**config.mk**
```make
export PLATFORM = asap7
export DESIGN_NAME = mc_control_flat
export DESIGN_NICKNAME = d
export VERILOG_FILES = /design/src/rtl/mc_control_if.sv /design/src/rtl/mc_control.sv /design/src/flat_wrapper.sv
export SDC_FILE = /design/constraint.sdc
export NUM_CORES = 1
export LEC_CHECK = 0
export ABC_CLOCK_PERIOD_IN_PS = 310
export BUFFER_PORTS_ARGS = -buffer_cell BUFx2_ASAP7_75t_R
export CAP_MARGIN = 10
export CORE_UTILIZATION = 41
export CORNER = BC
export CTS_BUF_LIST = BUFx8_ASAP7_75t_R BUFx16f_ASAP7_75t_R
export CTS_CLUSTER_SIZE = 8
export DETAILED_ROUTE_END_ITERATION = 8
export PLACE_DENSITY = 0.7
export REMOVE_ABC_BUFFERS = 1
export SETUP_SLACK_MARGIN = 50.0
export SLEW_MARGIN = 40
export SYNTH_ARGS = -nofsm -noshare
export SYNTH_HDL_FRONTEND = slang
export SYNTH_SLANG_ARGS = --single-unit
```
**constraint.sdc**
```tcl
# times in ps, capacitances in fF
create_clock -name clk -period 310 [get_ports clk]
set_input_delay 0 -clock clk [delete_from_list [all_inputs] [get_ports clk]]
set_output_delay 0 -clock clk [all_outputs]
set_load 2 [all_outputs]
```
**src/rtl/mc_control_if.sv**
```systemverilog
// Handshake bundle between the multicycle controller and its datapath/memory.
// master = controller side, slave = datapath side.
interface mc_control_if #(
  parameter int unsigned ALUOP_W = 3
);
  logic [5:0]         opcode;
  logic [5:0]         funct;
  logic               zero;
  logic               mem_ready;
  logic               mem_req;
  logic               mem_we;
  logic               iord;
  logic               ir_write;
  logic               pc_en;
  logic [1:0]         pc_src;
  logic               reg_write;
  logic               reg_dst;
  logic               mem_to_reg;
  logic               alu_src;
  logic [ALUOP_W-1:0] alu_op;
  logic               ext_op;
  logic               jal_en;
  logic               lui_en;
  logic [2:0]         state;
  logic               illegal;

  modport master (
    input  opcode, funct, zero, mem_ready,
    output mem_req, mem_we, iord, ir_write, pc_en, pc_src, reg_write, reg_dst,
           mem_to_reg, alu_src, alu_op, ext_op, jal_en, lui_en, state, illegal
  );

  modport slave (
    output opcode, funct, zero, mem_ready,
    input  mem_req, mem_we, iord, ir_write, pc_en, pc_src, reg_write, reg_dst,
           mem_to_reg, alu_src, alu_op, ext_op, jal_en, lui_en, state, illegal
  );
endinterface

```
**src/rtl/mc_control.sv**
```systemverilog
// Multicycle MIPS-subset control FSM with a memory not-ready watchdog and a
// sticky illegal-instruction trap.
module mc_control #(
  parameter int unsigned ALUOP_W     = 3,
  parameter int unsigned MEM_TIMEOUT = 16
) (
  input  logic         clk,
  input  logic         reset,
  mc_control_if.master bus
);

  localparam int unsigned CntW = (MEM_TIMEOUT > 0) ? $clog2(MEM_TIMEOUT + 1) : 1;

  localparam logic [5:0] OpR     = 6'h00;
  localparam logic [5:0] OpJ     = 6'h02;
  localparam logic [5:0] OpJal   = 6'h03;
  localparam logic [5:0] OpBeq   = 6'h04;
  localparam logic [5:0] OpBne   = 6'h05;
  localparam logic [5:0] OpAddi  = 6'h08;
  localparam logic [5:0] OpSlti  = 6'h0A;
  localparam logic [5:0] OpSltiu = 6'h0B;
  localparam logic [5:0] OpAndi  = 6'h0C;
  localparam logic [5:0] OpOri   = 6'h0D;
  localparam logic [5:0] OpXori  = 6'h0E;
  localparam logic [5:0] OpLui   = 6'h0F;
  localparam logic [5:0] OpLw    = 6'h23;
  localparam logic [5:0] OpSw    = 6'h2B;
  localparam logic [5:0] FnJr    = 6'h08;

  typedef enum logic [2:0] {
    StFetch  = 3'd0,
    StDecode = 3'd1,
    StExec   = 3'd2,
    StMem    = 3'd3,
    StWb     = 3'd4,
    StTrap   = 3'd5
  } state_e;

  state_e             r_state, w_state_next;
  logic [CntW-1:0]    r_cnt, w_cnt_next, w_cnt_inc;
  logic               r_illegal;
  logic               w_timeout, w_legal, w_is_jr;

  logic [ALUOP_W-1:0] w_ex_alu_op;
  logic               w_ex_alu_src, w_ex_ext_op, w_ex_lui_en;

  logic               w_mem_req, w_mem_we, w_iord, w_ir_write, w_pc_en;
  logic [1:0]         w_pc_src;
  logic               w_reg_write, w_reg_dst, w_mem_to_reg, w_alu_src;
  logic [ALUOP_W-1:0] w_alu_op;
  logic               w_ext_op, w_jal_en, w_lui_en;

  assign w_is_jr   = (bus.opcode == OpR) && (bus.funct == FnJr);
  assign w_cnt_inc = r_cnt + CntW'(1);
  assign w_timeout = (MEM_TIMEOUT != 0) && (w_cnt_inc == CntW'(MEM_TIMEOUT));

  // ALU controls shared by EXEC and WB so the datapath sees them held.
  always_comb begin
    w_legal      = 1'b1;
    w_ex_alu_op  = ALUOP_W'(0);
    w_ex_alu_src = 1'b0;
    w_ex_ext_op  = 1'b1;
    w_ex_lui_en  = 1'b0;
    case (bus.opcode)
      OpR:                  w_ex_alu_op = ALUOP_W'(2);
      OpAndi, OpOri, OpXori: begin
        w_ex_alu_op  = ALUOP_W'(3);
        w_ex_ext_op  = 1'b0;
        w_ex_alu_src = 1'b1;
      end
      OpAddi, OpLw, OpSw:   w_ex_alu_src = 1'b1;
      OpSlti: begin
        w_ex_alu_op  = ALUOP_W'(4);
        w_ex_alu_src = 1'b1;
      end
      OpSltiu: begin
        w_ex_alu_op  = ALUOP_W'(5);
        w_ex_alu_src = 1'b1;
      end
      OpLui: begin
        w_ex_alu_src = 1'b1;
        w_ex_lui_en  = 1'b1;
      end
      OpJ, OpJal, OpBeq, OpBne: ;
      default:              w_legal = 1'b0;
    endcase
  end

  always_comb begin
    w_state_next = r_state;
    w_mem_req    = 1'b0;
    w_mem_we     = 1'b0;
    w_iord       = 1'b0;
    w_ir_write   = 1'b0;
    w_pc_en      = 1'b0;
    w_pc_src     = 2'd0;
    w_reg_write  = 1'b0;
    w_reg_dst    = 1'b0;
    w_mem_to_reg = 1'b0;
    w_alu_src    = 1'b0;
    w_alu_op     = ALUOP_W'(0);
    w_ext_op     = 1'b1;
    w_jal_en     = 1'b0;
    w_lui_en     = 1'b0;

    case (r_state)
      StFetch: begin
        w_mem_req = 1'b1;
        if (bus.mem_ready) begin
          w_ir_write   = 1'b1;
          w_pc_en      = 1'b1;
          w_state_next = StDecode;
        end else if (w_timeout) begin
          w_state_next = StTrap;
        end
      end
      StDecode: begin
        if (!w_legal) begin
          w_state_next = StTrap;
        end else if (bus.opcode == OpJ || bus.opcode == OpJal || w_is_jr) begin
          w_pc_en      = 1'b1;
          w_pc_src     = w_is_jr ? 2'd3 : 2'd2;
          w_reg_write  = (bus.opcode == OpJal);
          w_jal_en     = (bus.opcode == OpJal);
          w_state_next = StFetch;
        end else begin
          w_state_next = StExec;
        end
      end
      StExec: begin
        w_alu_op  = w_ex_alu_op;
        w_alu_src = w_ex_alu_src;
        w_ext_op  = w_ex_ext_op;
        w_lui_en  = w_ex_lui_en;
        case (bus.opcode)
          OpBeq, OpBne: begin
            w_alu_op     = ALUOP_W'(1);
            w_pc_src     = 2'd1;
            w_pc_en      = (bus.opcode == OpBeq) ? bus.zero : ~bus.zero;
            w_state_next = StFetch;
          end
          OpLw, OpSw: w_state_next = StMem;
          OpR, OpAddi, OpSlti, OpSltiu, OpAndi, OpOri, OpXori, OpLui:
            w_state_next = StWb;
          default:    w_state_next = StTrap;
        endcase
      end
      StMem: begin
        w_mem_req = 1'b1;
        w_iord    = 1'b1;
        w_mem_we  = (bus.opcode == OpSw);
        if (bus.mem_ready) begin
          w_state_next = (bus.opcode == OpLw) ? StWb : StFetch;
        end else if (w_timeout) begin
          w_state_next = StTrap;
        end
      end
      StWb: begin
        w_alu_op     = w_ex_alu_op;
        w_alu_src    = w_ex_alu_src;
        w_ext_op     = w_ex_ext_op;
        w_lui_en     = w_ex_lui_en;
        w_reg_write  = 1'b1;
        w_reg_dst    = (bus.opcode == OpR);
        w_mem_to_reg = (bus.opcode == OpLw);
        w_state_next = StFetch;
      end
      StTrap:  w_state_next = StTrap;
      default: w_state_next = StTrap;
    endcase

    // Reset aborts the current cycle's side effects immediately.
    if (reset) begin
      w_mem_req   = 1'b0;
      w_mem_we    = 1'b0;
      w_ir_write  = 1'b0;
      w_pc_en     = 1'b0;
      w_reg_write = 1'b0;
    end
  end

  always_comb begin
    w_cnt_next = r_cnt;
    if (w_state_next != r_state) begin
      w_cnt_next = '0;
    end else if ((r_state == StFetch || r_state == StMem) && !bus.mem_ready) begin
      w_cnt_next = w_cnt_inc;
    end
  end

  always_ff @(posedge clk) begin
    if (reset) begin
      r_state   <= StFetch;
      r_cnt     <= '0;
      r_illegal <= 1'b0;
    end else begin
      r_state   <= w_state_next;
      r_cnt     <= w_cnt_next;
      r_illegal <= r_illegal | (w_state_next == StTrap);
    end
  end

  assign bus.mem_req    = w_mem_req;
  assign bus.mem_we     = w_mem_we;
  assign bus.iord       = w_iord;
  assign bus.ir_write   = w_ir_write;
  assign bus.pc_en      = w_pc_en;
  assign bus.pc_src     = w_pc_src;
  assign bus.reg_write  = w_reg_write;
  assign bus.reg_dst    = w_reg_dst;
  assign bus.mem_to_reg = w_mem_to_reg;
  assign bus.alu_src    = w_alu_src;
  assign bus.alu_op     = w_alu_op;
  assign bus.ext_op     = w_ext_op;
  assign bus.jal_en     = w_jal_en;
  assign bus.lui_en     = w_lui_en;
  assign bus.state      = r_state;
  assign bus.illegal    = r_illegal;

endmodule
```
**src/flat_wrapper.sv**
```systemverilog
// flat-port wrapper written by rule: the top's interface ports become plain ports
module mc_control_flat 
#(
  parameter int unsigned ALUOP_W     = 3,
  parameter int unsigned MEM_TIMEOUT = 16
)
  (clk, reset, bus_opcode, bus_funct, bus_zero, bus_mem_ready, bus_mem_req, bus_mem_we, bus_iord, bus_ir_write, bus_pc_en, bus_pc_src, bus_reg_write, bus_reg_dst, bus_mem_to_reg, bus_alu_src, bus_alu_op, bus_ext_op, bus_jal_en, bus_lui_en, bus_state, bus_illegal);
  mc_control_if #(.ALUOP_W(ALUOP_W)) bus_i ();
  input  logic clk;
  input  logic reset;
  input wire logic [$bits(bus_i.opcode)-1:0] bus_opcode;
  input wire logic [$bits(bus_i.funct)-1:0] bus_funct;
  input wire logic [$bits(bus_i.zero)-1:0] bus_zero;
  input wire logic [$bits(bus_i.mem_ready)-1:0] bus_mem_ready;
  output wire logic [$bits(bus_i.mem_req)-1:0] bus_mem_req;
  output wire logic [$bits(bus_i.mem_we)-1:0] bus_mem_we;
  output wire logic [$bits(bus_i.iord)-1:0] bus_iord;
  output wire logic [$bits(bus_i.ir_write)-1:0] bus_ir_write;
  output wire logic [$bits(bus_i.pc_en)-1:0] bus_pc_en;
  output wire logic [$bits(bus_i.pc_src)-1:0] bus_pc_src;
  output wire logic [$bits(bus_i.reg_write)-1:0] bus_reg_write;
  output wire logic [$bits(bus_i.reg_dst)-1:0] bus_reg_dst;
  output wire logic [$bits(bus_i.mem_to_reg)-1:0] bus_mem_to_reg;
  output wire logic [$bits(bus_i.alu_src)-1:0] bus_alu_src;
  output wire logic [$bits(bus_i.alu_op)-1:0] bus_alu_op;
  output wire logic [$bits(bus_i.ext_op)-1:0] bus_ext_op;
  output wire logic [$bits(bus_i.jal_en)-1:0] bus_jal_en;
  output wire logic [$bits(bus_i.lui_en)-1:0] bus_lui_en;
  output wire logic [$bits(bus_i.state)-1:0] bus_state;
  output wire logic [$bits(bus_i.illegal)-1:0] bus_illegal;
  assign bus_i.opcode = bus_opcode;
  assign bus_i.funct = bus_funct;
  assign bus_i.zero = bus_zero;
  assign bus_i.mem_ready = bus_mem_ready;
  assign bus_mem_req = bus_i.mem_req;
  assign bus_mem_we = bus_i.mem_we;
  assign bus_iord = bus_i.iord;
  assign bus_ir_write = bus_i.ir_write;
  assign bus_pc_en = bus_i.pc_en;
  assign bus_pc_src = bus_i.pc_src;
  assign bus_reg_write = bus_i.reg_write;
  assign bus_reg_dst = bus_i.reg_dst;
  assign bus_mem_to_reg = bus_i.mem_to_reg;
  assign bus_alu_src = bus_i.alu_src;
  assign bus_alu_op = bus_i.alu_op;
  assign bus_ext_op = bus_i.ext_op;
  assign bus_jal_en = bus_i.jal_en;
  assign bus_lui_en = bus_i.lui_en;
  assign bus_state = bus_i.state;
  assign bus_illegal = bus_i.illegal;
  mc_control #(.ALUOP_W(ALUOP_W), .MEM_TIMEOUT(MEM_TIMEOUT)) u_core (.clk(clk), .reset(reset), .bus(bus_i));
endmodule
```
**asap7_excerpts/config.mk**
```make
# Excerpt of asap7/config.mk
# A value set with ?= is a default, which the design's own settings replace.
export DONT_USE_CELLS          = *x1p*_ASAP7* *xp*_ASAP7*
export DONT_USE_CELLS          += SDF* ICG*
export IO_PLACER_H             ?= M4
export IO_PLACER_V             ?= M5
export MIN_ROUTING_LAYER       ?= M2
export MIN_CLK_ROUTING_LAYER   ?= M4
export MAX_ROUTING_LAYER       ?= M7
```
**asap7_excerpts/tech.lef**
```lef
# Excerpt of asap7/lef/asap7_tech_1x_201209.lef
LAYER M2
  TYPE ROUTING ;
  DIRECTION HORIZONTAL ;
  WIDTH 0.018 ;
  PITCH 0.045 0.036 ;
END M2
LAYER M3
  TYPE ROUTING ;
  DIRECTION VERTICAL ;
  PITCH 0.036 ;
  WIDTH 0.018 ;
END M3
LAYER M4
  TYPE ROUTING ;
  DIRECTION HORIZONTAL ;
  PITCH 0.048 ;
  WIDTH 0.024 ;
END M4
LAYER M5
  TYPE ROUTING ;
  DIRECTION VERTICAL ;
  PITCH 0.048 ;
  WIDTH 0.024 ;
END M5
LAYER M6
  TYPE ROUTING ;
  DIRECTION HORIZONTAL ;
  PITCH 0.064 ;
  WIDTH 0.032 ;
END M6
LAYER M7
  TYPE ROUTING ;
  DIRECTION VERTICAL ;
  PITCH 0.064 ;
  WIDTH 0.032 ;
  TYPE ROUTING ;
  DIRECTION VERTICAL ;
END M7
# Excerpt of asap7/lef/asap7sc7p5t_28_R_1x_220121a.lef
SITE asap7sc7p5t
  CLASS CORE ;
  SIZE 0.054 BY 0.270 ;
END asap7sc7p5t
```
**asap7_excerpts/setRC.tcl**
```tcl
# Excerpt of asap7/setRC.tcl
# kohm/um and fF/um, for estimates until the routed wires are extracted.
set_layer_rc -layer M2 -resistance 4.62311E-02 -capacitance 1.84542E-01
set_layer_rc -layer M3 -resistance 3.63251E-02 -capacitance 1.53955E-01
set_layer_rc -layer M4 -resistance 2.03083E-02 -capacitance 1.89434E-01
set_layer_rc -layer M5 -resistance 1.93005E-02 -capacitance 1.71593E-01
set_layer_rc -layer M6 -resistance 1.18619E-02 -capacitance 1.76146E-01
set_layer_rc -layer M7 -resistance 1.25311E-02 -capacitance 1.47030E-01
set_wire_rc -signal -resistance 3.23151E-02 -capacitance 1.73323E-01
set_wire_rc -clock -resistance 5.13971E-02 -capacitance 1.44549E-01
```
**asap7_excerpts/cells.lib**
```liberty
/* Parts of the Liberty data used for synthesis and timing (excerpt, values as in the source).
   Cells: for some kinds of gate, the type with the most total area after synthesis (run 1). Some
   cells of the worst setup path after synthesis (run 1) are included. Delay tables are given for
   some arcs of that path, cut to the rows and columns near its slews and loads. Of an arc's
   conditions, only those that set its delay on the path are kept. All files have the units and
   conditions of the first. Other cells, attributes and tables are omitted. */
/* asap7/lib/NLDM/asap7sc7p5t_AO_RVT_FF_nldm_211120.lib.gz */
library (asap7sc7p5t_AO_RVT_FF_nldm_211120) {
  delay_model : table_lookup;
  capacitive_load_unit (1,ff);
  leakage_power_unit : "1pW";
  time_unit : "1ps";
  voltage_unit : "1V";
  nom_temperature : 0;
  nom_voltage : 0.77;
  operating_conditions (PVT_0P77V_0C) {
    process : 1;
    temperature : 0;
    voltage : 0.77;
  }
  lu_table_template (delay_template_7x7_x1) {
    variable_1 : input_net_transition;
    variable_2 : total_output_net_capacitance;
  }
  cell (AO32x1_ASAP7_75t_R) {
    area : 0.11664;
    pin (Y) {
      direction : output;
      function : "(A1 * A2 * A3) + (B1 * B2)";
      max_capacitance : 46.08;
      timing () {
        related_pin : "A2";
        timing_sense : positive_unate;
        timing_type : combinational;
        when : "(A1 * A3 * B1 * !B2)";
        cell_rise (delay_template_7x7_x1) {
          index_1 ("5, 10");
          index_2 ("0.72, 1.44, 2.88");
          values ( \
            "16.745, 19.3636, 23.8437", \
            "17.7697, 20.3911, 24.871" \
          );
        }
      }
    }
    pin (A1) {
      direction : input;
      capacitance : 0.555933;
    }
    pin (A2) {
      direction : input;
      capacitance : 0.469737;
    }
    pin (A3) {
      direction : input;
      capacitance : 0.517448;
    }
    pin (B1) {
      direction : input;
      capacitance : 0.485909;
    }
    pin (B2) {
      direction : input;
      capacitance : 0.443089;
    }
  }
}
/* asap7/lib/NLDM/asap7sc7p5t_INVBUF_RVT_FF_nldm_220122.lib.gz */
library (asap7sc7p5t_INVBUF_RVT_FF_nldm_211120) {
  lu_table_template (delay_template_7x7_x1) {
    variable_1 : input_net_transition;
    variable_2 : total_output_net_capacitance;
  }
  cell (BUFx6f_ASAP7_75t_R) {
    area : 0.1458;
    pin (Y) {
      direction : output;
      function : "A";
      max_capacitance : 184.32;
      timing () {
        related_pin : "A";
        timing_sense : positive_unate;
        timing_type : combinational;
        cell_rise (delay_template_7x7_x1) {
          index_1 ("10, 20, 40");
          index_2 ("2.88, 5.76");
          values ( \
            "12.7552, 14.4453", \
            "15.2904, 17.0001", \
            "18.7636, 20.5212" \
          );
        }
      }
    }
    pin (A) {
      direction : input;
      capacitance : 1.33316;
    }
  }
  cell (INVx5_ASAP7_75t_R) {
    area : 0.10206;
    pin (Y) {
      direction : output;
      function : "!A";
      max_capacitance : 184.32;
      timing () {
        related_pin : "A";
        timing_sense : negative_unate;
        timing_type : combinational;
        cell_rise (delay_template_7x7_x1) {
          index_1 ("10, 20");
          index_2 ("2.88, 5.76");
          values ( \
            "5.95016, 7.91316", \
            "7.76345, 10.3755" \
          );
        }
      }
    }
    pin (A) {
      direction : input;
      capacitance : 3.22842;
    }
  }
}
/* asap7/lib/NLDM/asap7sc7p5t_SIMPLE_RVT_FF_nldm_211120.lib.gz */
library (asap7sc7p5t_SIMPLE_RVT_FF_nldm_250407) {
  lu_table_template (delay_template_7x7) {
    variable_1 : input_net_transition;
    variable_2 : total_output_net_capacitance;
  }
  cell (AND3x1_ASAP7_75t_R) {
    area : 0.08748;
    cell_leakage_power : 64.4823;
    leakage_power () {
      value : 64.4823;
    }
    pin (Y) {
      direction : output;
      function : "(A * B * C)";
      max_capacitance : 46.08;
    }
    pin (A) {
      direction : input;
      capacitance : 0.653322;
    }
    pin (B) {
      direction : input;
      capacitance : 0.612447;
    }
    pin (C) {
      direction : input;
      capacitance : 0.645417;
    }
  }
  cell (AND4x2_ASAP7_75t_R) {
    area : 0.11664;
    pin (Y) {
      direction : output;
      function : "(A * B * C * D)";
      max_capacitance : 92.16;
      timing () {
        related_pin : "B";
        timing_sense : positive_unate;
        timing_type : combinational;
        cell_rise (delay_template_7x7) {
          index_1 ("10, 20, 40");
          index_2 ("1.44, 2.88");
          values ( \
            "26.0284, 29.3006", \
            "28.0405, 31.3066", \
            "31.7898, 35.1173" \
          );
        }
      }
    }
    pin (A) {
      direction : input;
      capacitance : 0.656848;
    }
    pin (B) {
      direction : input;
      capacitance : 0.613642;
    }
    pin (C) {
      direction : input;
      capacitance : 0.611367;
    }
    pin (D) {
      direction : input;
      capacitance : 0.629098;
    }
  }
  cell (NOR2x1_ASAP7_75t_R) {
    area : 0.08748;
    cell_leakage_power : 45.8729;
    leakage_power () {
      value : 45.8729;
    }
    pin (Y) {
      direction : output;
      function : "(!A * !B)";
      max_capacitance : 46.08;
    }
    pin (A) {
      direction : input;
      capacitance : 1.08944;
    }
    pin (B) {
      direction : input;
      capacitance : 1.10419;
    }
  }
  cell (OR2x2_ASAP7_75t_R) {
    area : 0.08748;
    pin (Y) {
      direction : output;
      function : "(A) + (B)";
      max_capacitance : 92.16;
      timing () {
        related_pin : "B";
        timing_sense : positive_unate;
        timing_type : combinational;
        cell_rise (delay_template_7x7) {
          index_1 ("10, 20");
          index_2 ("1.44, 2.88, 5.76");
          values ( \
            "15.043, 17.3886, 21.5341", \
            "17.8193, 20.1622, 24.3099" \
          );
        }
      }
    }
    pin (A) {
      direction : input;
      capacitance : 0.574119;
    }
    pin (B) {
      direction : input;
      capacitance : 0.572042;
    }
  }
  cell (XOR2x2_ASAP7_75t_R) {
    area : 0.16038;
    cell_leakage_power : 157.72;
    leakage_power () {
      value : 157.72;
    }
    pin (Y) {
      direction : output;
      function : "(A * !B) + (!A * B)";
      max_capacitance : 92.16;
    }
    pin (A) {
      direction : input;
      capacitance : 0.995826;
    }
    pin (B) {
      direction : input;
      capacitance : 1.08174;
    }
  }
}
/* asap7/lib/NLDM/asap7sc7p5t_SEQ_RVT_FF_nldm_220123.lib */
library (asap7sc7p5t_SEQ_RVT_FF_nldm_220123) {
  cell (DFFHQNx1_ASAP7_75t_R) {
    area : 0.2916;
    leakage_power () {
      value : 150.698;
    }
    pin (QN) {
      direction : output;
      function : "IQN";
      max_capacitance : 46.08;
    }
    pin (CLK) {
      direction : input;
      capacitance : 0.52201;
    }
    pin (D) {
      direction : input;
      capacitance : 0.62135;
    }
    ff (IQN,IQNN) {
      clocked_on : "CLK";
      next_state : "!D";
    }
  }
}
```
### Use of the excerpt's cells after synthesis (run 1)

Cells by type
* DFFHQNx1: number 9, area 2.624 um^2
* AND3x1: number 16, area 1.400 um^2
* NOR2x1: number 10, area 0.875 um^2
* XOR2x2: number 4, area 0.642 um^2
* BUFx6f: number 4, area 0.583 um^2
* OR2x2: number 4, area 0.350 um^2
* AO32x1: number 2, area 0.233 um^2
* INVx5: number 2, area 0.204 um^2
* AND4x2: number 1, area 0.117 um^2
* types not in the excerpt (24): number 78, area 7.961 um^2
* all cells: number 130, area 14.988 um^2

### Cell delays on the worst setup path before layout (run 1)

Ideal clock, no wire load.

* path kind: reg-to-reg
* launch clock arrival: 0.0 ps

Arc by arc
* DFFHQNx1: arc CLK->QN, transitions rise->fall, input slew 0.0 ps, fanout 1, output load 1.33 fF, arc delay 33.7 ps
* BUFx6f: arc A->Y, transitions fall->fall, input slew 16.7 ps, fanout 8, output load 8.45 fF, arc delay 18.3 ps
* INVx5: arc A->Y, transitions fall->rise, input slew 10.8 ps, fanout 5, output load 5.30 fF, arc delay 7.8 ps
* AND3x1: arc C->Y, transitions rise->rise, input slew 9.4 ps, fanout 1, output load 1.33 fF, arc delay 19.9 ps
* BUFx6f: arc A->Y, transitions rise->rise, input slew 12.8 ps, fanout 5, output load 4.30 fF, arc delay 14.3 ps
* AO32x1: arc A2->Y, transitions rise->rise, input slew 7.8 ps, fanout 2, output load 1.81 fF, arc delay 21.1 ps
* OR2x2: arc B->Y, transitions rise->rise, input slew 16.3 ps, fanout 1, output load 1.04 fF, arc delay 16.1 ps
* AND5x2: arc B->Y, transitions rise->rise, input slew 6.8 ps, fanout 5, output load 3.18 fF, arc delay 28.6 ps
* AND4x2: arc B->Y, transitions rise->rise, input slew 17.4 ps, fanout 1, output load 0.62 fF, arc delay 25.7 ps

* arrival time: 185.6 ps
* required time: 294.6 ps
* path slack: 109.1 ps

==> results, run 1 <==
- Before antenna repair, the detailed router went through 2 iterations.
- The hold path depth is 4.
- The power density over cell area is 10,440 mW/mm^2.
- In the routed design, unresolved DRC markers number 0.
- For the worst setup path, the data arrival time is 232 ps.
- The critical-path maximum fanout is 10.
- The fraction of power spent switching nets is 33.18%.
- Of the synthesized area, sequential elements account for 17.51%.
- The number of cells on the worst reg-to-reg path is 6.
- The worst setup path is of the reg -> out kind.
- The worst-case setup slack after placement is approximately 84 ps.
- For this run the aggregate overflow at the end of global routing stands at 0.
- The transition at the pin with the smallest max-transition slack is 76.55 ps.
- After detailed routing, the average wire length per cell comes to roughly 1.6 um.
- The number of synthesis warnings is 1.
- After clock tree synthesis, the clock-pin slew on the worst setup and hold paths is 8 ps.
- The highest cell delay on the worst timing path is 66 ps.
- The completed layout was analyzed and its total power is 0.1949 mW.
- The final period demand of the worst path is 232.0 ps.
- Broken down by cell family, the worst path's largest delay share belongs to simple AND/OR/NAND/NOR gates.
- The synthesized flop and latch total is 9.
- Once placement finished, the instance area stood at roughly 18 um^2.
- Averaged over all synthesized cells, the footprint is 0.1153 um^2.
- The fraction of layout instances using a drive strength above 1 is between 40% and 50%.
- TritonCTS built the clock tree.
- Fill cells in the final layout number about 210.
- The number of instances in the synthesized netlist is 130.
- Global routing used under 10% of the available tracks across all layers.
- The H-tree depth is 1.
- The achievable clock frequency is about 4.3 GHz.
- The clock latency on the worst-skew pair is 32 ps.
- Entering global routing, the biggest net connects 11 pins.
- The clock network fraction of total power is 31.5%.
- The tree built by TritonCTS fans out to 9 sinks.
- In the layout the commonest cells are BUFx2_ASAP7_75t_R (38), AND3x1_ASAP7_75t_R (16), INVx1_ASAP7_75t_R (14), NOR2x1_ASAP7_75t_R (10), AND2x2_ASAP7_75t_R (10).
- At the end of routability-driven placement, the weighted congestion stood at about 0.48.
- The count of antenna-violating nets left after detailed routing is 0.
- The final setup TNS is 0 ps.
- The leakage power of the design is 11.66 nW.
- The area of all placed cells without fillers is 18.68 um^2.
- The flow ran to the end, and the final reports show no timing, DRC or antenna violations.
- The worst-case IR drop observed on VDD is 3.152 mV.
- The most common library cell in the layout ignoring fill and taps is BUFx2_ASAP7_75t_R.
- The number of core rows is 22.
- The critical path crosses 6 cells after its start point.
- The internal power of the cells totals ~0.13 mW.
- The per-cell via count in the routed design is approximately 6.3.
- After the last flow step, the layout net total stands at between 150 and 200.
- Synthesis instantiated 33 different standard cells from the library.
- The worst hold path belongs to the class in -> reg.
- The library cell contributing the largest single delay on the critical path is DFFHQNx1_ASAP7_75t_R.
- For this block, the via count after detailed routing is 1,315.
- Setup violations remaining at the end of the flow were counted as 0.
- The final core area utilization is between 50% and 60%.
- The startpoint type of the worst setup path is a flop.
- After layout, the worst setup slack is just under 80 ps.
- The layout overhead on the synthesized area is 24.61%.
- The first global-routing pass estimated 559 um of wire.
- In this run the standard cell core region covers 35.60 um^2.
- Walking the worst path, the cells encountered are NAND2x1, NOR2x1, OR2x2, AND3x1, NAND3x1, BUFx2.
- The total of max-cap violations is 0.
- The HPWL after detailed placement is 276.7 um.
- The final period utilization is 74.84%.
- 0 antenna diodes ended up in the layout.
- From bottom edge to top edge, the die measures 8.046 um.
- The cell chosen for the clock root is BUFx8_ASAP7_75t_R.
- The initial utilization of the core area, before any placement, comes to 42.10%.
- The endpoint class of the critical path is an output pin.
- The share of total power dissipated in sequential elements is 30.0%.
- Together, buffers and inverters on the worst path number 1.
- The net switching power of the design is 0.06468 mW.
- The data required time at the worst endpoint is ~310 ps.
- The count of input and output buffers is 36.
- The final clock skew is 0.8699 ps.
- The max-slew violation count is 0.
- The number of clock buffers added by TritonCTS is 3.
- The die footprint is 64.74 um^2.
- No sink is reached through more buffers than the 2 on the longest clock path.
- The count of boundary I/O pins is 37.
- The post-synthesis instance area is 14.99 um^2.
- The width of the die is 8.046 um.
- The final hold violation count is 0.
- Setup repair after global routing left no endpoint under its margin.
- The portion of synthesized cell area occupied by the leading cell type is 17.51%.
- Ranked by total cell area, the synthesized netlist is headed by DFFHQNx1_ASAP7_75t_R (18%), AND3x1_ASAP7_75t_R (9.3%), AND2x2_ASAP7_75t_R (5.8%).
- The logic gate share of total power is between 30% and 40%.
- The largest total area in the synthesized netlist belongs to DFFHQNx1_ASAP7_75t_R.
- The number of global-route vias before repair is 1,319.
- The routed design has 330 um of wire.
- The number of violations reported at the end of detailed-routing iteration 0 is 23.
- The tightest slew margin relative to the limit is roughly three quarters.
## per-layer routing
| metal | up-vias | global-route usage, % | routed length [um] |
|---|---|---|---|
| M1 | 527 | - | - |
| M2 | 677 | 13.37 | 114 |
| M3 | 83 | 13.26 | 161 |
| M4 | 28 | 1.888 | 29 |
| M5 | 0 | 2.776 | 24 |
| M6 | 0 | 0 | 0 |
| M7 | - | 0 | 0 |
## Yosys cell counts, drive strengths merged
cell type and instances:
AO221 1, XOR2 4, AND4 8, AOI21 4
AND5 2, AND2 10, AOI211 1, NAND2 3
OA21 5, OAI21 4, AO21 4, AND3 16
OR5 3, BUF 8, OR4 2, NOR2 10
NOR3 1, AOI221 1, AO211 2, OR3 3
AOI22 1, OA211 1, NAND3 1, INV 17
AO32 2, DFFHQN 9, OR2 4, XNOR2 3
## logic make-up (layout without fill, tap and decap cells)
logic type	count (synthesis)	count (layout)	synth area share, %
buffers and inverters	25	59	12.16
AO/OA/AOI/OAI	26	26	21.89
XOR/XNOR	7	7	7.490
flip-flops	9	9	17.51
AND/OR/NAND/NOR	63	63	40.95
## stage by stage
step	hold WS, ps	instances
after floorplan	-4.487	122
after global placement	13.09	202
after detailed placement	13.69	202
after CTS	4.824	208
after global routing	6.201	208
final	5.052	208
## worst reg2reg max path: stages (launching register included)
cell and delay, ps:
DFFHQNx1_ASAP7_75t_R 68, XOR2x2_ASAP7_75t_R 36, OR5x1_ASAP7_75t_R 41, NOR2x1_ASAP7_75t_R 14, AND2x2_ASAP7_75t_R 17, XNOR2x2_ASAP7_75t_R 20, AND3x1_ASAP7_75t_R 16
## area by class of cell
type | instances | area (um^2) | share of cell area (%)
Timing Repair Buffer | 38 | 2.770 | 14.83
Inverter | 17 | 0.8894 | 4.762
Clock inverter | 1 | 0.04374 | 0.2342
Multi-Input combinational cell | 96 | 10.54 | 56.44
Clock buffer | 3 | 0.5249 | 2.810
Tap cell | 44 | 1.283 | 6.870
Sequential cell | 9 | 2.624 | 14.05
## power by group through the flow
stage	combinational, mW	sequential [mW]	clock, mW
floorplan	0.0553	0.0587	0
global placement	0.0735	0.0594	0
detailed placement	0.0742	0.0596	0
CTS	0.0752	0.0585	0.0622
global route	0.0785	0.0589	0.0630
finish	0.0749	0.0585	0.0615
## path summary, 6_finish.rpt
kind | start | endpoint | slack, ps
min reg2reg | u_core.bus.illegal | u_core.bus.illegal | 46
max | u_core.bus.state[0] | bus_ext_op | 78
max reg2reg | u_core.bus.state[0] | u_core.r_cnt[4] | 87
min | reset | u_core.bus.state[2] | 5
## what timing repair did
action,in CTS,in global routing
endpoints found under the hold margin,3,0
resized for setup,0,0
hold buffers,2,0
setup buffers,0,0
setup endpoints to repair,0,0
## registers in the layout (all words and copies together) (netlist names)
name,cells
u_core.bus.state,3
u_core.r_cnt,5
u_core.bus.illegal,1
Power figures use the tool's default switching activity.
==> run 2: changes to the inputs <==
--- a/config.mk
+++ b/config.mk
@@ -5,7 +5,8 @@
 export SDC_FILE = /design/constraint.sdc
 export NUM_CORES = 1
 export LEC_CHECK = 0
-export ABC_CLOCK_PERIOD_IN_PS = 310
+export ABC_AREA = 1
+export ABC_CLOCK_PERIOD_IN_PS = 222
 export BUFFER_PORTS_ARGS = -buffer_cell BUFx2_ASAP7_75t_R
 export CAP_MARGIN = 10
 export CORE_UTILIZATION = 41
@@ -13,7 +14,7 @@
 export CTS_BUF_LIST = BUFx8_ASAP7_75t_R BUFx16f_ASAP7_75t_R
 export CTS_CLUSTER_SIZE = 8
 export DETAILED_ROUTE_END_ITERATION = 8
-export PLACE_DENSITY = 0.7
+export PLACE_DENSITY = 0.69
 export REMOVE_ABC_BUFFERS = 1
 export SETUP_SLACK_MARGIN = 50.0
 export SLEW_MARGIN = 40
==> constraint.sdc (replaced) <==
# times in ps, capacitances in fF
create_clock -name clk -period 222 [get_ports clk]
set_input_delay 0 -clock clk [delete_from_list [all_inputs] [get_ports clk]]
set_output_delay 0 -clock clk [all_outputs]
set_load 2 [all_outputs]
==> run 2 against run 1 <==
Effect of this change: cell count grew 28%; total power grew 140%; register-to-register slack lost 55 ps; sequential power grew 57%; worst setup slack lost 45 ps; first-iteration DRC count shrank 61%; via count grew 12%; non-clock buffer count grew 20; critical endpoint is now u_core.r_cnt[0]; largest power group unchanged.
==> results, run 2 <==
- The critical-path maximum fanout is 5.
- The most common library cell in the layout ignoring fill and taps is BUFx2_ASAP7_75t_R.
- The detail route stage leaves a number of antenna-violating nets equal to 0.
- CTS saw 9 sinks.
- The worst setup path category is reg -> reg.
- The flip-flop count of the largest register, all copies and words added is 5.
- Compared with the post-synthesis result, the final layout area differs by 40.75%.
- The count of boundary I/O pins is 37.
- The number of synthesis warnings is 1.
- Synthesis produced 159 cells.
- The achievable clock frequency is 5.284 GHz.
- The fraction of layout instances using a drive strength above 1 is between 50% and 60%.
- Setup repair after global routing could not meet its margin everywhere.
- The final net count is 235.
- The count of input and output buffers is 36.
- The number of diodes added for antenna fixing is 0.
- The global placement routability congestion is around 0.49.
- After synthesis, the largest area contributor takes up roughly 15% of total cell area.
- The mean post-synth cell area is 0.1134 um^2.
- Detailed placement finished with a half-perimeter wire length of 289.5 um.
- In the layout the commonest cells are BUFx2_ASAP7_75t_R (26), BUFx3_ASAP7_75t_R (25), NAND2x1_ASAP7_75t_R (20), INVx1_ASAP7_75t_R (18), NOR2x1_ASAP7_75t_R (18).
- The internal reg-to-reg setup slack is roughly 33 ps.
- The finished layout holds 266 standard cells, fillers aside.
- The number of global-route vias before repair came to 1,443.
- The worst register-to-register path ends at u_core.r_cnt[0].
- After detailed routing, the average wire length per cell comes to 1.376 um.
- The startpoint identified for the worst register-to-register timing path is u_core.bus.state[1].
- The starting density of the core is a little over two fifths.
- The post-placement cell area is about 22 um^2.
- The data required time at the worst endpoint is 250 ps.
- Setup violations remaining at the end of the flow were counted as 0.
- The number of DRC violations after detailed routing is 0.
- The number of search-and-repair iterations in the first detailed-routing pass is 2.
- The worst pin sits at a relative slew slack of 84.25%.
- The number of core rows is 24.
- The post-synthesis instance area is 18.04 um^2.
- After synthesis, the cell types taking the most area are DFFHQNx1_ASAP7_75t_R (15%), NAND2x1_ASAP7_75t_R (10%), NOR2x1_ASAP7_75t_R (9.2%).
- The number of violations reported at the end of detailed-routing iteration 0 is 9.
- The cell total after placement is about 240.
- The most common flop cell mapped by yosys is DFFHQNx1_ASAP7_75t_R.
- The die footprint is 74.51 um^2.
- The hold path depth is 4.
- The clock slew seen by the registers of the worst setup and hold paths is between 8 and 9 ps.
- After routing the design area is 25.38 um^2.
- The leakage power of the design is 18.78 nW.
- In this run the power density over the cells is between 15,000 and 20,000 mW/mm^2.
- The via count of the routed design is 1,474.
- The startpoint type of the worst setup path is a flop.
- The cell taking the most area after synthesis is DFFHQNx1_ASAP7_75t_R.
- The maximum buffer depth of the clock tree is 2.
- Measured along the y axis, the die boundary spans about 8.6 um.
- The final hold violation count is 0.
- The cell chosen for the clock root is BUFx8_ASAP7_75t_R.
- At the worst endpoint, the arrival time is 217 ps.
- The largest net degree at the start of global routing is 8.
- At the pin with the least slew margin, the transition time is between 50 and 60 ps.
- Across the run, the number of max-cap violations was 0.
- The run finished with clean final reports.
- The routed design could run at a clock period as short as 189.2 ps.
- The number of library cell types mapped by synthesis is 31.
- The share of the yosys chip area belonging to registers is approximately 15%.
- The width of the die is 8.632 um.
- In this run the most critical hold path is launched from reset.
- The worst min-delay path category is in -> reg.
- For this block, the routed nets add up to 366 um of wire.
- CTS built an H-tree with a depth of 1.
- The proportion of synthesized flip-flops having asynchronous set or reset is 0%.
- Counting flops and latches in the post-synthesis netlist gives 9.
- The max-slew violation count is 0.
- The clock reaches the later pin of the worst-skew pair after 32 ps.
- The first global-routing pass estimated 609 um of wire.
- The clock tree from TritonCTS is done.
- The worst hold endpoint is u_core.bus.illegal.
- The residual overflow from global routing is 0.
- The final period utilization is 85.24%.
- The most critical setup path has its startpoint at u_core.bus.state[1].
- Buffers inserted during clock tree synthesis total 3.
- The peak ir drop on the vdd network is 3.833 mV.
- The number of cells on the worst reg-to-reg path is 10.
- The final clock skew is 0.6172 ps.
- In this run the standard cell core region covers between 40 and 50 um^2.
- After detailed routing, the number of vias per cell comes to 5.541.
- Sorting the synthesized cells by how often they occur yields INVx1_ASAP7_75t_R (21), NAND2x1_ASAP7_75t_R (21), NOR2x1_ASAP7_75t_R (19).
- For the final routed database, the setup TNS stands at 0 ps.
- Global routing used 6.218% of the available tracks.
- u_core.r_cnt holds more flip-flops than any other register.
- The endpoint class of the critical path is a flop.
[run 2: metal layers]
metal,share of wire [%],routed length [um],vias up,GRT usage [%]
M5,4.4,16,0,2.223
M4,6.8,25,25,1.688
M6,0,0,0,0
M1,-,-,617,-
M2,39,142,764,13.95
M3,49,181,68,12.25
M7,0,0,-,0
[run 2: stage by stage]
step	hold slack [ps]	total power [mW]	utilization [%]	worst slack [ps]
after floorplan	-4.439	0.2717	-	21.05
after global placement	12.86	0.3153	51.13	22.86
after detailed placement	12.88	0.3150	51.13	22.79
after CTS	3.044	0.4602	58.54	33.73
after global routing	4.037	0.4749	59.46	27.88
final	3.345	0.4609	59.46	32.76
[run 2: power breakdown]
part           internal (mW)  switching, mW  leakage [nW]
sequential            0.0783         0.0133          1.60
combinational          0.129          0.154          16.7
clock                 0.0619         0.0243         0.473
[run 2: cell type report]
class | count | area [um^2]
fillers | 244 | 17.31
multi-input cells | 119 | 14.22
repair buffers | 58 | 5.074
flip-flops and latches | 9 | 2.668
inverters | 28 | 1.458
well taps | 48 | 1.400
clock buffers | 3 | 0.5249
clock inverters | 1 | 0.04374
[run 2: logic make-up (layout without fill, tap and decap cells)]
logic type                Yosys count  count (layout)  share of synthesized area (%)
AOI/OAI and AO/OA                  30              30                          18.84
xor gates and xnor gates            5               5                          4.446
buffers and inverters              31              90                          9.943
DFF                                 9               9                          14.55
and+or+nand+nor                    84              84                          52.22
[run 2: how the worst max path moves through the flow]
stage                            endpoint  slack, ps  cells after the start
after floorplan           u_core.r_cnt[2]         21                      8
after global placement    u_core.r_cnt[0]         23                      9
after detailed placement  u_core.r_cnt[2]         23                      8
after CTS                 u_core.r_cnt[0]         34                      9
after global routing      u_core.r_cnt[0]         28                      9
final                     u_core.r_cnt[0]         33                     10
[run 2: worst max-delay path: stages, from the launching register on]
cell and delay, ps:
DFFHQNx2_ASAP7_75t_R 47, BUFx6f_ASAP7_75t_R 17, AND2x4_ASAP7_75t_R 16, NAND2x2_ASAP7_75t_R 8, AO21x2_ASAP7_75t_R 24, NOR2x2_ASAP7_75t_R 10
NOR2x2_ASAP7_75t_R 10, NAND2x2_ASAP7_75t_R 11, NOR2x2_ASAP7_75t_R 10, NAND2x2_ASAP7_75t_R 17, NOR3x1_ASAP7_75t_R 12
[run 2: what timing repair did]
item	CTS	global route
pin swaps	17	4
resized for setup	29	8
hold endpoints to repair	2	0
hold buffers	2	0
setup buffers	16	2
endpoints found under the setup margin	20	21
==> run 3: changes to the inputs <==
--- a/config.mk
+++ b/config.mk
@@ -6,7 +6,7 @@
 export NUM_CORES = 1
 export LEC_CHECK = 0
 export ABC_AREA = 1
-export ABC_CLOCK_PERIOD_IN_PS = 222
+export ABC_CLOCK_PERIOD_IN_PS = 230
 export BUFFER_PORTS_ARGS = -buffer_cell BUFx2_ASAP7_75t_R
 export CAP_MARGIN = 10
 export CORE_UTILIZATION = 41
==> constraint.sdc (replaced) <==
# times in ps, capacitances in fF
create_clock -name clk -period 230 [get_ports clk]
set_input_delay 0 -clock clk [delete_from_list [all_inputs] [get_ports clk]]
set_output_delay 0 -clock clk [all_outputs]
set_load 2 [all_outputs]
==> run 3 against run 2 <==
Effect of this change: flip-flop and latch count unchanged; fmax decreased by 1.1%; combinational power decreased by 5%; register-to-register slack improved by 6 ps; non-clock buffer count decreased by 4; clock power decreased by 5.1%; critical endpoint is now u_core.r_cnt[2]; via count decreased by 1.6%; cell count decreased by 1.5%; total power decreased by 5.1%; utilization decreased by 1.5 points.
==> results, run 3 (same netlist as run 2, synthesis figures left out) <==
- The largest net degree at the start of global routing is 8.
- The internal cell power is between 0.2 and 0.3 mW.
- The power density over cell area is 17,680 mW/mm^2.
- The clock net in this run drives a total of 9 sinks.
- The endpoint class of the critical path is a flop.
- After detailed routing, the total wire length is 367 um.
- The worst hold path passes through 4 cells.
- The analysis attributes to cell leakage a power of 17.77 nW.
- The pre-antenna-repair detailed-routing pass consisted of 3 iterations.
- In this run the remaining antenna-violating nets after routing total 0.
- The final hold violation count is 0.
- The die extent in y is 8.632 um.
- Summing internal, switching and leakage power gives 0.4373 mW.
- The flow ran to the end, and the final reports show no timing, DRC or antenna violations.
- In this run the critical register-to-register path is launched from u_core.bus.state[0].
- For the worst-skew pair, the clock arrives at the later sink with an insertion delay of 31 ps.
- At the worst endpoint, the required time is 251 ps.
- The detailed router put a total of 145 um of wire on M2.
- The fraction of layout instances using a drive strength above 1 is 55.14%.
- The die footprint is 74.51 um^2.
- Fill cells in the final layout number between 200 and 250.
- The final setup TNS is 0 ps.
- The layout overhead on the synthesized area is 37.19%.
- The total global routing track utilization is about 6.4%.
- The final period utilization is between 80% and 90%.
- Setup slack on the worst reg-to-reg path comes out at 39 ps.
- Counting cells, the worst reg-to-reg path comes to 8.
- Leaving out fill and tap cells, the most frequent cell in the layout is BUFx2_ASAP7_75t_R.
- The max-slew violation count is 0.
- The worst hold slack is 3.020 ps.
- In this run the worst setup path begins at u_core.bus.state[0].
- The via count of the routed design is 1,450.
- The worst min-delay path category is in -> reg.
- The worst hold path begins at reset.
- The clock tree from TritonCTS is done.
- The critical path is of the reg -> reg type.
- In this run the worst path has a maximum fanout of 5.
- The transition at the pin with the smallest max-transition slack is 48.21 ps.
- Setup repair after global routing could not meet its margin everywhere.
- In this run the number of H-tree levels came out at 1.
- The first-pass GRT wire length is 623 um.
- Max-cap violations in this run came to 0.
- The worst hold endpoint is u_core.bus.illegal.
- The worst setup path is launched from a flop.
- The worst pin sits at a relative slew slack of a little over four fifths.
- The total of endpoints with negative setup slack in the final report is 0.
- Prior to clock tree synthesis, the placed netlist has a worst setup slack of 17.81 ps.
- The fraction of power spent switching nets is a little over two fifths.
- The clock period could shrink to 191.4 ps.
- The first routing iteration left 17 violations.
- The core region is 42.69 um^2.
- Sequential cells account for about 20% of the total power.
- The worst-case IR drop observed on VDD is roughly 3.6 mV.
- The final HPWL from detailed placement is 303.2 um.
- The routed design uses between 20 and 25 um of M4 wire.
- Once routing completed, OpenROAD measured the worst setup slack at around 39 ps.
- The critical register-to-register path endpoint is u_core.r_cnt[2].
- The per-cell via count in the routed design is 5.534.
- The count of boundary I/O pins is 37.
- The clock passes through at most 2 buffers.
- Summed over all nets, the switching power comes to 0.1829 mW.
- The arrival time at the worst endpoint is between 200 and 250 ps.
- The most flop-heavy register is u_core.r_cnt.
- After global routing the overflow that remains totals 0.
- At the end of the flow, the number of nets in the layout was roughly 230.
- The area of combinational cells with multiple inputs is around 14 um^2.
- The cell chosen for the clock root is BUFx8_ASAP7_75t_R.
- Combinational logic is responsible for around 61% of the overall power.
- The count of buffers added on input and output ports is 36.
- The congestion estimate from routability-driven global placement came to 0.4855.
- The average routed wire per standard cell is 1.401 um.
- The area of all sequential standard cells is 2.654 um^2.
- The M3 routed wirelength is ~180 um.
- The clock network fraction of total power is 18.7%.
- The starting density of the core is 42.25%.
- The achievable clock frequency is 5.224 GHz.
- The number of DRC violations after detailed routing is 0.
- The number of core rows is 24.
- The clock slew seen by the registers of the worst setup and hold paths is 8 ps.
- Buffers inserted during clock tree synthesis total 3.
- The library cells used most frequently in the layout, excluding fill and tap cells, are BUFx2_ASAP7_75t_R (31), INVx1_ASAP7_75t_R (19), NAND2x1_ASAP7_75t_R (19), NOR2x1_ASAP7_75t_R (18), BUFx3_ASAP7_75t_R (18).
- The final clock skew is 0.6714 ps.
- The number of global-route vias before repair is 1,442.
- The width of the die is 8.632 um.
- The flip-flop count of the largest register, all copies and words added is 5.
- 0 antenna diodes ended up in the layout.
==> run 3: how the worst max path moves through the flow <==
stage | end | slack, ps | cells after the start
2_1_floorplan | u_core.r_cnt[2] | 29 | 8
3_3_place_gp | u_core.r_cnt[3] | 20 | 8
4_1_cts | u_core.r_cnt[2] | 39 | 8
5_1_grt | u_core.r_cnt[2] | 32 | 8
6_report | u_core.r_cnt[2] | 39 | 8
3_5_place_dp | u_core.r_cnt[4] | 18 | 8
==> run 3: per-layer routing <==
layer | GRT usage [%] | share of wire (%)
M5 | 2.281 | 5.4
M7 | 0 | 0
M4 | 1.742 | 6.5
M2 | 14.67 | 40
M6 | 0 | 0
M3 | 12.21 | 48
==> run 3: power groups by stage <==
stage	clock network, mW	registers (mW)	logic, mW
after floorplan	0	0.0919	0.170
after global placement	0	0.0889	0.214
after detailed placement	0	0.0889	0.213
after CTS	0.0826	0.0867	0.258
after global routing	0.0841	0.0874	0.279
final	0.0819	0.0868	0.269
==> run 3: critical path: stages, from the launching register on <==
cell and delay (ps):
DFFHQNx2_ASAP7_75t_R 57, AND2x4_ASAP7_75t_R 24, NAND2x2_ASAP7_75t_R 9, AO21x2_ASAP7_75t_R 21, INVx1_ASAP7_75t_R 11, NAND2x1_ASAP7_75t_R 14, NOR2x1_ASAP7_75t_R 10, XOR2x2_ASAP7_75t_R 22
NOR3x1_ASAP7_75t_R 9
==> run 3: through the flow <==
step	util [%]	area, um^2	instances
4_1_cts	56.97	24.32	259
3_5_place_dp	50.92	21.74	241
3_3_place_gp	50.92	21.74	241
2_1_floorplan	-	17.63	156
6_report	57.96	24.74	262
5_1_grt	57.96	24.74	262
==> run 3: area by class of cell <==
class                           instances  area share (%)
Multi-Input combinational cell        119           57.22
Tap cell                               48           5.657
Timing Repair Buffer                   54           18.33
Clock inverter                          1          0.1768
Inverter                               28           5.775
Clock buffer                            3           2.121
Sequential cell                         9           10.72
==> run 3: timing repair <==
action,in CTS,in global routing
endpoints found under the setup margin,20,17
hold endpoints to repair,2,0
gates resized for setup,17,7
pin swaps,8,8
hold buffers,2,0
setup buffers,12,3
